**src/rtl/mips_pkg.sv**
```systemverilog
// Shared fetch-path definitions: reset vector, instruction-memory geometry and the queued entry type.
package mips_pkg;

    localparam logic [31:0] RESET_PC  = 32'h0000_3000;
    localparam int          IM_ADDR_W = 10;
    localparam int          INSTR_W   = 32;
    localparam int          BUF_DEPTH = 2;

    localparam logic [INSTR_W-1:0] NOP = 32'h0000_0000;

    typedef struct packed {
        logic [31:0]        pc;
        logic [INSTR_W-1:0] instr;
    } fetch_entry_t;

    // Word index of a byte address, as seen by the instruction memory.
    function automatic logic [IM_ADDR_W-1:0] word_idx(input logic [31:0] byte_addr);
        return byte_addr[IM_ADDR_W+1:2];
    endfunction

endpackage

```
**src/rtl/pc_fetch_unit_if.sv**
```systemverilog
// Fetch-stage bus: redirect input, instruction-memory port and decode handshake.
interface pc_fetch_unit_if;
    import mips_pkg::*;

    logic                 redirect_valid;
    logic [31:0]          redirect_addr;
    logic                 im_req_en;
    logic [IM_ADDR_W-1:0] im_req_addr;
    logic [INSTR_W-1:0]   im_rdata;
    logic                 if_valid;
    logic                 if_ready;
    logic [INSTR_W-1:0]   if_instr;
    logic [31:0]          if_pc;
    logic [IM_ADDR_W-1:0] im_out_addr;
    logic                 misalign_err;

    modport master (
        input  redirect_valid, redirect_addr, im_rdata, if_ready,
        output im_req_en, im_req_addr, if_valid, if_instr, if_pc, im_out_addr, misalign_err
    );

    modport slave (
        output redirect_valid, redirect_addr, im_rdata, if_ready,
        input  im_req_en, im_req_addr, if_valid, if_instr, if_pc, im_out_addr, misalign_err
    );

endinterface

```
**src/rtl/fetch_buf.sv**
```systemverilog
// Two-entry FIFO of fetched {pc, instr}; flush beats push, a pop alongside a flush is still consumed.
module fetch_buf
    import mips_pkg::*;
(
    input  logic         clk,
    input  logic         rst,
    input  logic         push_i,
    input  fetch_entry_t push_data_i,
    input  logic         pop_i,
    input  logic         flush_i,
    output logic [1:0]   count_o,
    output fetch_entry_t head_o
);

    fetch_entry_t entries_q [BUF_DEPTH];
    logic         rd_ptr_q, rd_ptr_d;
    logic         wr_ptr_q, wr_ptr_d;
    logic [1:0]   count_q, count_d;

    always_comb begin
        rd_ptr_d = rd_ptr_q;
        wr_ptr_d = wr_ptr_q;
        count_d  = count_q;
        if (flush_i) begin
            rd_ptr_d = 1'b0;
            wr_ptr_d = 1'b0;
            count_d  = 2'd0;
        end else begin
            if (push_i) wr_ptr_d = ~wr_ptr_q;
            if (pop_i)  rd_ptr_d = ~rd_ptr_q;
            count_d = count_q + 2'(push_i) - 2'(pop_i);
        end
    end

    always_ff @(posedge clk) begin
        if (rst) begin
            rd_ptr_q <= 1'b0;
            wr_ptr_q <= 1'b0;
            count_q  <= 2'd0;
        end else begin
            rd_ptr_q <= rd_ptr_d;
            wr_ptr_q <= wr_ptr_d;
            count_q  <= count_d;
        end
    end

    // Payload storage carries no reset; count alone decides what is visible.
    always_ff @(posedge clk) begin
        if (push_i && !flush_i) entries_q[wr_ptr_q] <= push_data_i;
    end

    assign count_o = count_q;
    assign head_o  = entries_q[rd_ptr_q];

endmodule

```
**src/rtl/pc_fetch_unit.sv**
```systemverilog
// Instruction fetch: owns the PC, issues one-cycle-latency memory reads and queues results for decode.
module pc_fetch_unit
    import mips_pkg::*;
#(
    parameter logic [31:0] RESET_PC_P = RESET_PC
) (
    input  logic              clk,
    input  logic              rst,
    pc_fetch_unit_if.master   bus
);

    logic [31:0]  fetch_pc_q, fetch_pc_d;
    logic         inflight_q, inflight_d;
    logic         epoch_q, epoch_d;
    logic         req_epoch_q;
    logic [31:0]  req_pc_q;
    logic         misalign_q, misalign_d;

    logic         redirect;
    logic         pop;
    logic         push;
    logic         issue;
    logic         head_valid;
    logic [1:0]   count;
    logic [2:0]   occupancy;
    fetch_entry_t head;
    fetch_entry_t push_entry;

    assign redirect   = bus.redirect_valid & ~rst;
    assign head_valid = ~rst & (count != 2'd0);
    assign pop        = head_valid & bus.if_ready;

    // Entries held after this cycle, counting the outstanding read.
    assign occupancy  = {1'b0, count} + 3'(inflight_q) - 3'(pop);
    assign issue      = ~rst & ~redirect & (occupancy < 3'(BUF_DEPTH));

    // Responses tagged with a stale epoch belong to a flushed path.
    assign push       = inflight_q & (req_epoch_q == epoch_q) & ~redirect;
    assign push_entry = '{pc: req_pc_q, instr: bus.im_rdata};

    fetch_buf u_fetch_buf (
        .clk         (clk),
        .rst         (rst),
        .push_i      (push),
        .push_data_i (push_entry),
        .pop_i       (pop),
        .flush_i     (redirect),
        .count_o     (count),
        .head_o      (head)
    );

    always_comb begin
        fetch_pc_d = fetch_pc_q;
        inflight_d = issue;
        epoch_d    = epoch_q;
        misalign_d = 1'b0;
        if (redirect) begin
            fetch_pc_d = {bus.redirect_addr[31:2], 2'b00};
            epoch_d    = ~epoch_q;
            misalign_d = (bus.redirect_addr[1:0] != 2'b00);
        end else if (issue) begin
            fetch_pc_d = fetch_pc_q + 32'd4;
        end
    end

    always_ff @(posedge clk) begin
        if (rst) begin
            fetch_pc_q <= RESET_PC_P;
            inflight_q <= 1'b0;
            epoch_q    <= 1'b0;
            misalign_q <= 1'b0;
        end else begin
            fetch_pc_q <= fetch_pc_d;
            inflight_q <= inflight_d;
            epoch_q    <= epoch_d;
            misalign_q <= misalign_d;
        end
    end

    always_ff @(posedge clk) begin
        req_pc_q    <= fetch_pc_q;
        req_epoch_q <= epoch_q;
    end

    assign bus.im_req_en    = issue;
    assign bus.im_req_addr  = rst ? word_idx(RESET_PC_P) : word_idx(fetch_pc_q);
    assign bus.if_valid     = head_valid;
    assign bus.if_instr     = head_valid ? head.instr : NOP;
    assign bus.if_pc        = head_valid ? head.pc : 32'h0000_0000;
    assign bus.im_out_addr  = word_idx(bus.if_pc);
    assign bus.misalign_err = misalign_q & ~rst;

endmodule

```
**src/flat_wrapper.sv**
```systemverilog
// flat-port wrapper written by rule: the top's interface ports become plain ports
module pc_fetch_unit_flat import mips_pkg::*;
#(
    parameter logic [31:0] RESET_PC_P = RESET_PC
)
  (clk, rst, bus_redirect_valid, bus_redirect_addr, bus_im_rdata, bus_if_ready, bus_im_req_en, bus_im_req_addr, bus_if_valid, bus_if_instr, bus_if_pc, bus_im_out_addr, bus_misalign_err);
  pc_fetch_unit_if bus_i ();
  input  logic clk;
  input  logic rst;
  input wire logic [$bits(bus_i.redirect_valid)-1:0] bus_redirect_valid;
  input wire logic [$bits(bus_i.redirect_addr)-1:0] bus_redirect_addr;
  input wire logic [$bits(bus_i.im_rdata)-1:0] bus_im_rdata;
  input wire logic [$bits(bus_i.if_ready)-1:0] bus_if_ready;
  output wire logic [$bits(bus_i.im_req_en)-1:0] bus_im_req_en;
  output wire logic [$bits(bus_i.im_req_addr)-1:0] bus_im_req_addr;
  output wire logic [$bits(bus_i.if_valid)-1:0] bus_if_valid;
  output wire logic [$bits(bus_i.if_instr)-1:0] bus_if_instr;
  output wire logic [$bits(bus_i.if_pc)-1:0] bus_if_pc;
  output wire logic [$bits(bus_i.im_out_addr)-1:0] bus_im_out_addr;
  output wire logic [$bits(bus_i.misalign_err)-1:0] bus_misalign_err;
  assign bus_i.redirect_valid = bus_redirect_valid;
  assign bus_i.redirect_addr = bus_redirect_addr;
  assign bus_i.im_rdata = bus_im_rdata;
  assign bus_i.if_ready = bus_if_ready;
  assign bus_im_req_en = bus_i.im_req_en;
  assign bus_im_req_addr = bus_i.im_req_addr;
  assign bus_if_valid = bus_i.if_valid;
  assign bus_if_instr = bus_i.if_instr;
  assign bus_if_pc = bus_i.if_pc;
  assign bus_im_out_addr = bus_i.im_out_addr;
  assign bus_misalign_err = bus_i.misalign_err;
  pc_fetch_unit #(.RESET_PC_P(RESET_PC_P)) u_core (.clk(clk), .rst(rst), .bus(bus_i));
endmodule
```
**config.mk**
```make
export PLATFORM = asap7
export DESIGN_NAME = pc_fetch_unit_flat
export DESIGN_NICKNAME = d
export VERILOG_FILES = /design/src/rtl/mips_pkg.sv /design/src/rtl/pc_fetch_unit_if.sv /design/src/rtl/fetch_buf.sv /design/src/rtl/pc_fetch_unit.sv /design/src/flat_wrapper.sv
export SDC_FILE = /design/constraint.sdc
export NUM_CORES = 1
export LEC_CHECK = 0
export ABC_AREA = 1
export BUFFER_PORTS_ARGS = -buffer_cell BUFx2_ASAP7_75t_R
export CAP_MARGIN = 10
export CORE_MARGIN = 1
export CORE_UTILIZATION = 40
export CORNER = BC
export DETAILED_ROUTE_END_ITERATION = 10
export PLACE_DENSITY = 0.67
export SYNTH_ARGS = -nofsm -noshare
export SYNTH_HDL_FRONTEND = slang
export SYNTH_SLANG_ARGS = --single-unit
```
**constraint.sdc**
```tcl
# times in ps, capacitances in fF
create_clock -name clk -period 250 [get_ports clk]
set_input_delay 37.5 -clock clk [delete_from_list [all_inputs] [get_ports clk]]
set_output_delay 37.5 -clock clk [all_outputs]
set_load 1 [all_outputs]
```
==> summary.md, run 1 <==
| Metric | Value |
|---|---|
| Outcome | `finished, violations left` |
| Failing checks | `setup timing` |
| Total GRT Usage | `0.0783` |
| Post-place instance area | `151 um2` |
| ANT cells | `0` |
| FMAX | `3940 MHz` |
| Critical Path Start Type | `register` |
| Gp weighted congestion | `0.540` |
| Final non-filler cell total | `1541` |
| Drt initial violations | `158` |
| Worst reg2reg startpoint | `u_core.fetch_pc_q[2]$_SDFFE_PP0P_` |
| Sinks on Clock Net | `193` |
| Root buffer cell | `BUFx4` |
| Hold violation total from the final report | `0` |
| Crit path max-delay cell type | `DFFHQNx2` |
| Rows | `68` |
| Critical Path, Cell by Cell | `AOI21x1 > BUFx6f > BUFx16f > OAI21x1 > INVx1 > BUFx3` |
| Cells on worst reg2reg path | `7` |
| Initial Util | `0.408` |
| Fillers | `1787` |
| Endpoints failing setup | `21` |
| Synthesized area | `139 um2` |
| Ranking of synthesized cells by area | `DFFHQNx1 (40%), NOR2x1 (20%), AO21x1 (9.6%)` |
| Final ANT Viol Nets | `0` |
| LEAKAGE | `0.104 uW` |
| Yosys warns | `1` |
| Hold_sp | `bus_redirect_addr[3]` |
| I/O Buffers | `152` |
| Pin count of the biggest net entering global routing | `54` |
| Nets | `1460` |
| Via count | `9492` |
| IO Pins | `155` |
| CTS buffer count | `17` |
| WL M4 | `189 um` |
| CTS tree | `built` |
| Detailed Route WL | `2760 um` |
| Setup TNS | `-39.5 ps` |
| Yosys top cell area share | `0.404` |
| Via-to-Cell Ratio | `6.16` |
| Worst Setup End Kind | `output port` |
| Worst r2r dst | `u_core.fetch_pc_q[30]$_SDFFE_PP0P_` |
| Post-Synthesis Cells | `1143` |
| Pre-Repair DR Iteration Count | `4` |
| Share of cells above drive strength 1 | `0.270` |
| Most common cell after layout, fill and taps aside | `NOR2x1` |
| # Max-Cap Violations | `0` |
| M2 Routed Length | `1230 um` |
| Post-synthesis cell type count | `26` |
| Max Slew Vio Count | `0` |
| Number of synthesized register bits | `193` |
| Core Util, Final | `0.497` |
| Syn_area_per_cell | `0.122 um2` |
| Share of the clock period used by the worst path after layout | `1.02` |
| Clock Latency Late Sink | `65 ps` |
| CTS max path bufs | `2` |
| CP Class | `reg -> out` |
| Flop-to-flop setup slack | `30 ps` |
| WL/cell | `1.79 um` |
| RSZ-0062 raised after global routing | `yes` |
| Die Ht | `20.7 um` |
| M3 wire len | `1260 um` |
| CTS clk-pin slew, worst paths | `14 ps` |
| WHS Endpoint | `u_core.fetch_pc_q[3]$_SDFFE_PP0P_` |
| Final Cell Area | `170 um2` |
| HP Class | `in -> reg` |
| Rel. slew slack | `0.623` |
| DRC viols | `0` |
| WHS Path Cells | `4` |
| Cell taking the most area after synthesis | `DFFHQNx1` |
| Least-Margin Pin Slew | `121 ps` |
| H-tree levels | `4` |
| Peak supply drop | `6.40 mV` |
| CP required | `213 ps` |
| Number of global-route vias before repair | `8949` |
| Placed Instances | `1379` |
| CP Max Fanout | `6` |
| Pwr Density | `20400 nW/um2` |
| Sequential cell area | `56.3 um2` |
| Multi-input gate area | `70.1 um2` |
| Layout Skew | `4.59 ps` |
| First-pass GRT wire length | `4390 um` |
| Core ar. | `342 um2` |
| Total gr overflow | `0` |
| Place WS | `21.5 ps` |
| Final WS setup | `-3.79 ps` |
| Post-synthesis sequential area ratio | `0.404` |
| Fin crit period | `254 ps` |
| DP Wirelength | `1840 um` |
| Most frequent cells in the layout | `NOR2x1 (310), BUFx2 (212), DFFHQNx1 (190), AO21x1 (153), INVx1 (139)` |
| Die width | `20.7 um` |
| CP peak stage delay | `47 ps` |
| Total die area | `427 um2` |
| Area grow syn2layout | `21.8%` |
| Worst EP arrival | `216 ps` |
## worst max path at each step
stage	start	to	slack, ps	cells past startpoint
finish	u_core.u_fetch_buf.count_o[0]$_SDFF_PP0_	bus_if_pc[18]	-4	6
global route	u_core.u_fetch_buf.count_o[0]$_SDFF_PP0_	bus_if_pc[18]	-16	6
CTS	u_core.u_fetch_buf.count_o[0]$_SDFF_PP0_	bus_im_req_en	-7	6
detailed placement	rst	u_core.fetch_pc_q[4]$_SDFFE_PP0P_	21	9
global placement	rst	u_core.fetch_pc_q[4]$_SDFFE_PP0P_	24	9
floorplan	u_core.fetch_pc_q[2]$_SDFFE_PP0P_	u_core.fetch_pc_q[30]$_SDFFE_PP0P_	49	9
## kinds of logic (layout without fill, tap and decap cells)
family | count (synthesis) | count (layout) | synth area share
xor+xnor | 4 | 4 | 0.00460
buf+inv | 222 | 483 | 0.0964
compound gates | 308 | 308 | 0.226
flops | 193 | 193 | 0.404
other cells | 1 | 2 | 0.000314
simple gates | 415 | 415 | 0.269
## cell usage after synthesis
library cell	number
NOR2x1	316
DFFHQNx1	193
AO21x1	153
INVx1	140
OAI21x1	92
NAND2x1	62
BUFx2	51
AOI21x1	50
BUFx6f	14
NAND3x1	12
AND3x1	11
BUFx3	9
OA21x2	9
AND2x2	8
NAND2x2	4
AOI211x1	3
BUFx4f	3
XOR2x2	3
INVx4	2
NOR3x1	2
BUFx5	1
INVx2	1
INVx3	1
OA211x2	1
TIELOx1	1
XNOR2x2	1
## through the flow
stage               power [uW]  hold slack (ps)
global placement          2420             38.3
floorplan                 2340             37.1
CTS                       3470           0.0316
detailed placement        2420             38.9
global route              3560           0.0725
finish                    3460             3.03
## critical path: cells and delay by family, from the launching register on
kind	cells	cell delay, ps
buf+inv	4	64
compound gates	2	34
flops	1	47
## registers in the layout (all words and copies together), names as in the netlist, 2 cells and up, named ones only
name,flops
u_core.u_fetch_buf.count_o,2
u_core.req_pc_q,30
u_core.fetch_pc_q,30
u_core.u_fetch_buf.entries_q,124
## metal layers
layer	part of all wire	track usage
M7	0	0
M6	0	0
M3	0.46	0.150
M4	0.069	0.0214
M2	0.45	0.192
M5	0.027	0.0196
## power breakdown
| part | internal (uW) | switching (uW) |
|---|---|---|
| Combinational | 385 | 301 |
| Clock | 534 | 492 |
| Sequential | 1550 | 202 |
## cell type report
type                    instances  area share
flip-flops and latches        193       0.332
clock buffers                  21      0.0258
tie cells                       2    0.000515
inverters                     144      0.0379
clock inverters                11      0.0100
well taps                     136      0.0234
multi-input cells             727       0.413
repair buffers                307       0.158
## what timing repair did
item	4_1_cts	5_1_grt
setup buffers	5	7
resized for setup	63	13
pin swaps	4	4
hold buffers	106	3
endpoints found under the setup margin	74	73
cloned	4	5
hold endpoints to repair	89	3
Power figures use the tool's default switching activity.
==> run 2, diff against run 1 <==
--- a/config.mk
+++ b/config.mk
@@ -11,6 +11,7 @@
 export CORE_MARGIN = 1
 export CORE_UTILIZATION = 40
 export CORNER = BC
+export CTS_BUF_LIST = BUFx4_ASAP7_75t_R BUFx8_ASAP7_75t_R
 export DETAILED_ROUTE_END_ITERATION = 10
 export PLACE_DENSITY = 0.67
 export SYNTH_ARGS = -nofsm -noshare
==> summary.md, run 2 (same netlist as run 1, synthesis figures left out) <==
| Metric | Value |
|---|---|
| Outcome | `finished, final reports clean (was finished, violations left)` |
| Total die area | `427 um2 (unchanged)` |
| CP Max Fanout | `6 (unchanged)` |
| CP peak stage delay | `47 ps (about the same)` |
| Most common cell after layout, fill and taps aside | `NOR2x1 (unchanged)` |
| Rows | `68 (unchanged)` |
| Worst Hold Slack | `3.65 ps (was 3.03 ps)` |
| Sinks on Clock Net | `193 (unchanged)` |
| Share of the clock period used by the worst path after layout | `0.992 (was 1.02)` |
| CTS clk-pin slew, worst paths | `16 ps (was 14 ps)` |
| Rel. slew slack | `0.613 (was 0.623)` |
| LEAKAGE | `0.107 uW (was 0.104 uW)` |
| Initial Util | `0.408 (unchanged)` |
| Pin count of the biggest net entering global routing | `54 (unchanged)` |
| CTS tree | `built (unchanged)` |
| HP Class | `in -> reg (unchanged)` |
| Area grow syn2layout | `23.1% (was 21.8%)` |
| Nets | `1468 (was 1460)` |
| Hold violation total from the final report | `0 (unchanged)` |
| Final ANT Viol Nets | `0 (unchanged)` |
| Max Slew Vio Count | `0 (unchanged)` |
| Fillers | `1751 (was 1787)` |
| Setup TNS | `0 ps (was -39.5 ps)` |
| Root buffer cell | `BUFx4 (unchanged)` |
| Largest registers | `u_core.u_fetch_buf.entries_q (124), u_core.fetch_pc_q (30), u_core.req_pc_q (30) (unchanged)` |
| Worst EP arrival | `211 ps (was 216 ps)` |
| I/O Buffers | `152 (unchanged)` |
| Critical Path Start Type | `register (unchanged)` |
| FMAX | `4030 MHz (was 3940 MHz)` |
| Final WS setup | `1.88 ps (was -3.79 ps)` |
| Die Ht | `20.7 um (unchanged)` |
| Clock Latency Late Sink | `62 ps (was 65 ps)` |
| Place WS | `21.5 ps (unchanged)` |
| CP required | `213 ps (about the same)` |
| Final Cell Area | `172 um2 (was 170 um2)` |
| Layout Skew | `5.04 ps (was 4.59 ps)` |
| Endpoints failing setup | `0 (was 21)` |
| CP Class | `reg -> out (unchanged)` |
| Share of cells above drive strength 1 | `0.296 (was 0.270)` |
| Post-place instance area | `151 um2 (unchanged)` |
| RSZ-0062 raised after global routing | `yes (unchanged)` |
| ANT cells | `0 (unchanged)` |
| Via-to-Cell Ratio | `6.18 (was 6.16)` |
| CTS buffer count | `17 (unchanged)` |
| Least-Margin Pin Slew | `124 ps (was 121 ps)` |
| Detailed Route WL | `2810 um (was 2760 um)` |
| Via count | `9569 (was 9492)` |
| CTS max path bufs | `2 (unchanged)` |
| DRC viols | `0 (unchanged)` |
| Total gr overflow | `0 (unchanged)` |
| Total GRT Usage | `0.0782 (was 0.0783)` |
| Peak supply drop | `5.60 mV (was 6.40 mV)` |
| Most frequent CP cell | `BUFx3` |
| Largest reg by FF count | `u_core.u_fetch_buf.entries_q (unchanged)` |
| Critical Path, Cell by Cell | `AOI21x1 > BUFx3 > BUFx16f > OAI21x1 > INVx1 > BUFx3 (was AOI21x1 > BUFx6f > BUFx16f > OAI21x1 > INVx1 > BUFx3)` |
| Gp weighted congestion | `0.540 (unchanged)` |
| Drt initial violations | `156 (was 158)` |
| H-tree levels | `4 (unchanged)` |
| WL/cell | `1.82 um (was 1.79 um)` |
| IO Pins | `155 (unchanged)` |
| First-pass GRT wire length | `4370 um (was 4390 um)` |
| Max reg flops | `124 (unchanged)` |
| # Max-Cap Violations | `0 (unchanged)` |
| Core ar. | `342 um2 (unchanged)` |
| Die width | `20.7 um (unchanged)` |
| Crit path max-delay cell type | `DFFHQNx2 (unchanged)` |
| Most frequent cells in the layout | `NOR2x1 (279), BUFx2 (211), DFFHQNx1 (190), AO21x1 (153), INVx1 (139) (was NOR2x1 (310), BUFx2 (212), DFFHQNx1 (190), AO21x1 (153), INVx1 (139))` |
| Fin crit period | `248 ps (was 254 ps)` |
| Pwr Density | `19200 nW/um2 (was 20400 nW/um2)` |
| Pre-Repair DR Iteration Count | `3 (was 4)` |
| Worst Setup End Kind | `output port (unchanged)` |
| DP Wirelength | `1840 um (unchanged)` |
| Number of global-route vias before repair | `8908 (was 8949)` |
-- run 2: cell count changes in the layout (fill, tap and decap cells not counted), sizes merged --
| cell | delta |
|---|---|
| BUF | +5 |
| INV | +3 |
-- run 2: stage by stage --
step | cells | util | total power [uW]
final | 1549 | 0.502 | 3300
after global routing | 1549 | 0.502 | 3400
after CTS | 1515 | 0.480 | 3270
after detailed placement | 1379 | 0.441 | 2420
after global placement | 1379 | 0.441 | 2420
after floorplan | 1144 | - | 2340
-- run 2: final timing paths --
path                            slack, ps                            endpoint                                     start  cells past startpoint
worst max-delay path                    2                       bus_if_pc[31]  u_core.u_fetch_buf.count_o[0]$_SDFF_PP0_                      6
worst max register to register         26   u_core.fetch_pc_q[4]$_SDFFE_PP0P_  u_core.u_fetch_buf.count_o[0]$_SDFF_PP0_                     10
worst min-delay path                    4  u_core.fetch_pc_q[29]$_SDFFE_PP0P_                     bus_redirect_addr[29]                      4
worst min register to register         38          u_core.req_epoch_q$_DFF_P_               u_core.epoch_q$_SDFFE_PP0P_                      1
-- run 2: where the power goes --
part / total (uW) / internal [uW] / switching (uW) / leakage [uW]
Clock: 840 / 364 / 476 / 0.00388
Combinational: 695 / 393 / 302 / 0.0733
Sequential: 1770 / 1540 / 221 / 0.0293
Total: 3300 / 2300 / 1000 / 0.106
-- run 2: area by class of cell --
class / instances / area (um2) / area share
Tie cell: 2 / 0.0875 / 0.000510
Timing Repair Buffer: 315 / 27.9 / 0.162
Inverter: 144 / 6.47 / 0.0377
Tap cell: 136 / 3.97 / 0.0231
Clock buffer: 18 / 3.08 / 0.0179
Clock inverter: 14 / 1.91 / 0.0111
Multi-Input combinational cell: 727 / 71.9 / 0.419
Sequential cell: 193 / 56.3 / 0.328
-- run 2: repair_timing --
| item | 4_1_cts | 5_1_grt |
|---|---|---|
| resized for setup | 9 | 91 |
| gates cloned | 2 | 9 |
| pin swaps | 3 | 9 |
| setup buffers | 7 | 20 |
| setup endpoints to repair | 74 | 73 |
| hold endpoints to repair | 88 | 7 |
| hold buffers | 95 | 5 |
-- run 2: critical path: cells and delay by family, from the launching register on --
family / cells / cell delay [ps]
buffers and inverters: 4 / 65
AOI/OAI and AO/OA: 2 / 34
DFF: 1 / 47
-- run 2: layer usage --
| metal | vias to the layer above | GRT usage | routed length, um |
|---|---|---|---|
| M1 | 4066 | - | - |
| M5 | 0 | 0.0205 | 73 |
| M7 | - | 0 | 0 |
| M3 | 396 | 0.149 | 1290 |
| M6 | 0 | 0 | 0 |
| M4 | 79 | 0.0216 | 188 |
| M2 | 5028 | 0.191 | 1260 |
==> run 3, diff against run 2 <==
--- a/config.mk
+++ b/config.mk
@@ -13,7 +13,7 @@
 export CORNER = BC
 export CTS_BUF_LIST = BUFx4_ASAP7_75t_R BUFx8_ASAP7_75t_R
 export DETAILED_ROUTE_END_ITERATION = 10
-export PLACE_DENSITY = 0.67
+export GPL_TIMING_DRIVEN = 0
 export SYNTH_ARGS = -nofsm -noshare
 export SYNTH_HDL_FRONTEND = slang
 export SYNTH_SLANG_ARGS = --single-unit
==> constraint.sdc (replaced) <==
# times in ps, capacitances in fF
create_clock -name clk -period 265 [get_ports clk]
set_input_delay 39.75 -clock clk [delete_from_list [all_inputs] [get_ports clk]]
set_output_delay 39.75 -clock clk [all_outputs]
set_load 1 [all_outputs]
==> summary.md, run 3 (same netlist as run 1, synthesis figures left out) <==
| Metric | Value |
|---|---|
| Gp weighted congestion | `0.552 (was 0.540)` |
| Pin count of the biggest net entering global routing | `21 (was 54)` |
| Rel. slew slack | `0.829 (was 0.613)` |
| Root buffer cell | `BUFx4 (unchanged)` |
| Endpoints failing setup | `0 (unchanged)` |
| Drt initial violations | `154 (was 156)` |
| Max Slew Vio Count | `0 (unchanged)` |
| WL/cell | `1.86 um (was 1.82 um)` |
| DP Wirelength | `2100 um (was 1840 um)` |
| CP Class | `reg -> out (unchanged)` |
| Core ar. | `342 um2 (unchanged)` |
| Fin crit period | `255 ps` |
| Max reg flops | `124 (unchanged)` |
| FMAX | `3920 MHz` |
| Sinks on Clock Net | `193 (unchanged)` |
| Initial Util | `0.408 (unchanged)` |
| Total gr overflow | `0 (unchanged)` |
| Peak supply drop | `5.36 mV (was 5.60 mV)` |
| Worst Path Buf+Inv | `4 (unchanged)` |
| H-tree levels | `4 (unchanged)` |
| Largest registers | `u_core.u_fetch_buf.entries_q (124), u_core.fetch_pc_q (30), u_core.req_pc_q (30) (unchanged)` |
| Worst Setup End Kind | `output port (unchanged)` |
| GR peak layer | `M2 (unchanged)` |
| Detailed Route WL | `2890 um (was 2810 um)` |
| HP Class | `in -> reg (unchanged)` |
| Most common cell after layout, fill and taps aside | `NOR2x1 (unchanged)` |
| Nets | `1471 (was 1468)` |
| CP required | `225 ps (was 213 ps)` |
| Crit path max-delay cell type | `DFFHQNx1 (was DFFHQNx2)` |
| RSZ-0062 raised after global routing | `yes (unchanged)` |
| Flop-to-flop setup slack | `41 ps (was 26 ps)` |
| Most frequent CP cell | `NAND2x2 (was BUFx3)` |
| Total GRT Usage | `0.0821 (was 0.0782)` |
| Largest reg by FF count | `u_core.u_fetch_buf.entries_q (unchanged)` |
| LEAKAGE | `0.0995 uW (was 0.107 uW)` |
| Outcome | `finished, final reports clean (unchanged)` |
| Least-Margin Pin Slew | `54.6 ps (was 124 ps)` |
| WL M4 | `198 um (was 188 um)` |
| DRC viols | `0 (unchanged)` |
| # Max-Cap Violations | `0 (unchanged)` |
| First-pass GRT wire length | `4520 um (was 4370 um)` |
| I/O Buffers | `150 (was 152)` |
| Critical Path Start Type | `register (unchanged)` |
| CP peak stage delay | `37 ps (was 47 ps)` |
| Total die area | `427 um2 (unchanged)` |
| Share of cells above drive strength 1 | `0.270 (was 0.296)` |
| M2 Routed Length | `1280 um (was 1260 um)` |
| Final WS setup | `10.2 ps (was 1.88 ps)` |
| Final Power | `3120 uW (was 3300 uW)` |
| Final ANT Viol Nets | `0 (unchanged)` |
| Core Util, Final | `0.489 (was 0.502)` |
| Die Ht | `20.7 um (unchanged)` |
| Hold violation total from the final report | `0 (unchanged)` |
| Most frequent cells in the layout | `NOR2x1 (316), BUFx2 (265), DFFHQNx1 (192), AO21x1 (153), INVx1 (139) (was NOR2x1 (279), BUFx2 (211), DFFHQNx1 (190), AO21x1 (153), INVx1 (139))` |
| Critical Path, Cell by Cell | `BUFx3 > AOI21x1 > BUFx6f > NAND2x2 > NAND2x2 > NAND2x2 > INVx3 > BUFx2 (was AOI21x1 > BUFx3 > BUFx16f > OAI21x1 > INVx1 > BUFx3)` |
| CTS clk-pin slew, worst paths | `17 ps (was 16 ps)` |
| Clock Latency Late Sink | `61 ps (was 62 ps)` |
| GR Util M2 | `0.203 (was 0.191)` |
| Area grow syn2layout | `20.0% (was 23.1%)` |
| CP top delay family | `buffers and inverters (unchanged)` |
| Number of global-route vias before repair | `9175 (was 8908)` |
| Pwr Density | `18600 nW/um2 (was 19200 nW/um2)` |
| Via count | `9634 (was 9569)` |
| CTS buffer count | `17 (unchanged)` |
| Pre-Repair DR Iteration Count | `4 (was 3)` |
| CP Max Fanout | `5 (was 6)` |
| CTS max path bufs | `2 (unchanged)` |
| Place WS | `34.8 ps (was 21.5 ps)` |
| Layout Skew | `5.04 ps (about the same)` |
| Die width | `20.7 um (unchanged)` |
| Share of the clock period used by the worst path after layout | `0.961` |
| Via-to-Cell Ratio | `6.21 (was 6.18)` |
| Worst EP arrival | `215 ps (was 211 ps)` |
| M3 wire len | `1350 um (was 1290 um)` |
| CTS tree | `built (unchanged)` |
| IO Pins | `155 (unchanged)` |
| Rows | `68 (unchanged)` |
| GR Layer Usage M3 | `0.158 (was 0.149)` |
| M4 Use GR | `0.0225 (was 0.0216)` |
| ANT cells | `0 (unchanged)` |
run 3: final timing paths:
path                            cells past startpoint                                startpoint                                 end
worst max-delay path                                8  u_core.u_fetch_buf.count_o[0]$_SDFF_PP0_                       bus_im_req_en
worst min-delay path                                4                      bus_redirect_addr[7]   u_core.fetch_pc_q[7]$_SDFFE_PP0P_
worst max register to register                      9         u_core.fetch_pc_q[2]$_SDFFE_PP0P_  u_core.fetch_pc_q[30]$_SDFFE_PP0P_
worst min register to register                      1               u_core.epoch_q$_SDFFE_PP0P_          u_core.req_epoch_q$_DFF_P_
run 3: through the flow:
stage / std cells / hold WS, ps / setup TNS, ps / area, um2
6_report: 1552 / 3.72 / 0 / 167
5_1_grt: 1552 / 0.108 / -0.609 / 167
4_1_cts: 1514 / 0.0321 / 0 / 164
3_5_place_dp: 1430 / 38.7 / 0 / 154
3_3_place_gp: 1430 / 38.2 / 0 / 154
2_1_floorplan: 1144 / 37.1 / 0 / 140
run 3: worst reg2reg max path: stages (launching register included):
cell and delay [ps]:
DFFHQNx1 51, NOR2x1 30, NAND2x1 21, NOR2x1 22, NAND2x1 32, INVx1 22, NAND2x1 16, NAND2x1 9
NAND2x1 10, AOI21x1 8
run 3: cell type report:
type                    count  area [um2]
flip-flops and latches    193        56.3
fillers                  1895         175
clock inverters            14        2.68
multi-input cells         727        69.7
inverters                 144        6.47
plain buffers              78        7.45
tie cells                   2      0.0875
well taps                 136        3.97
repair buffers            240        17.7
clock buffers              18        3.00
run 3: report_power, final:
| group | leakage [uW] | total, uW | switching [uW] | internal, uW |
|---|---|---|---|---|
| clock network | 0.00422 | 840 | 489 | 351 |
| registers | 0.0292 | 1640 | 186 | 1450 |
| logic | 0.0661 | 641 | 286 | 355 |
run 3: layer usage:
layer	part of all wire	vias to the layer above
M5	0.022	0
M3	0.47	378
M6	0	0
M2	0.44	5104
M7	0	-
M1	-	4072
M4	0.068	80
run 3: what timing repair did:
item	CTS	global route
cloned	0	1
setup buffers	1	12
endpoints found under the setup margin	71	49
endpoints found under the hold margin	81	44
pin swaps	1	4
hold buffers	51	25
resized for setup	7	17
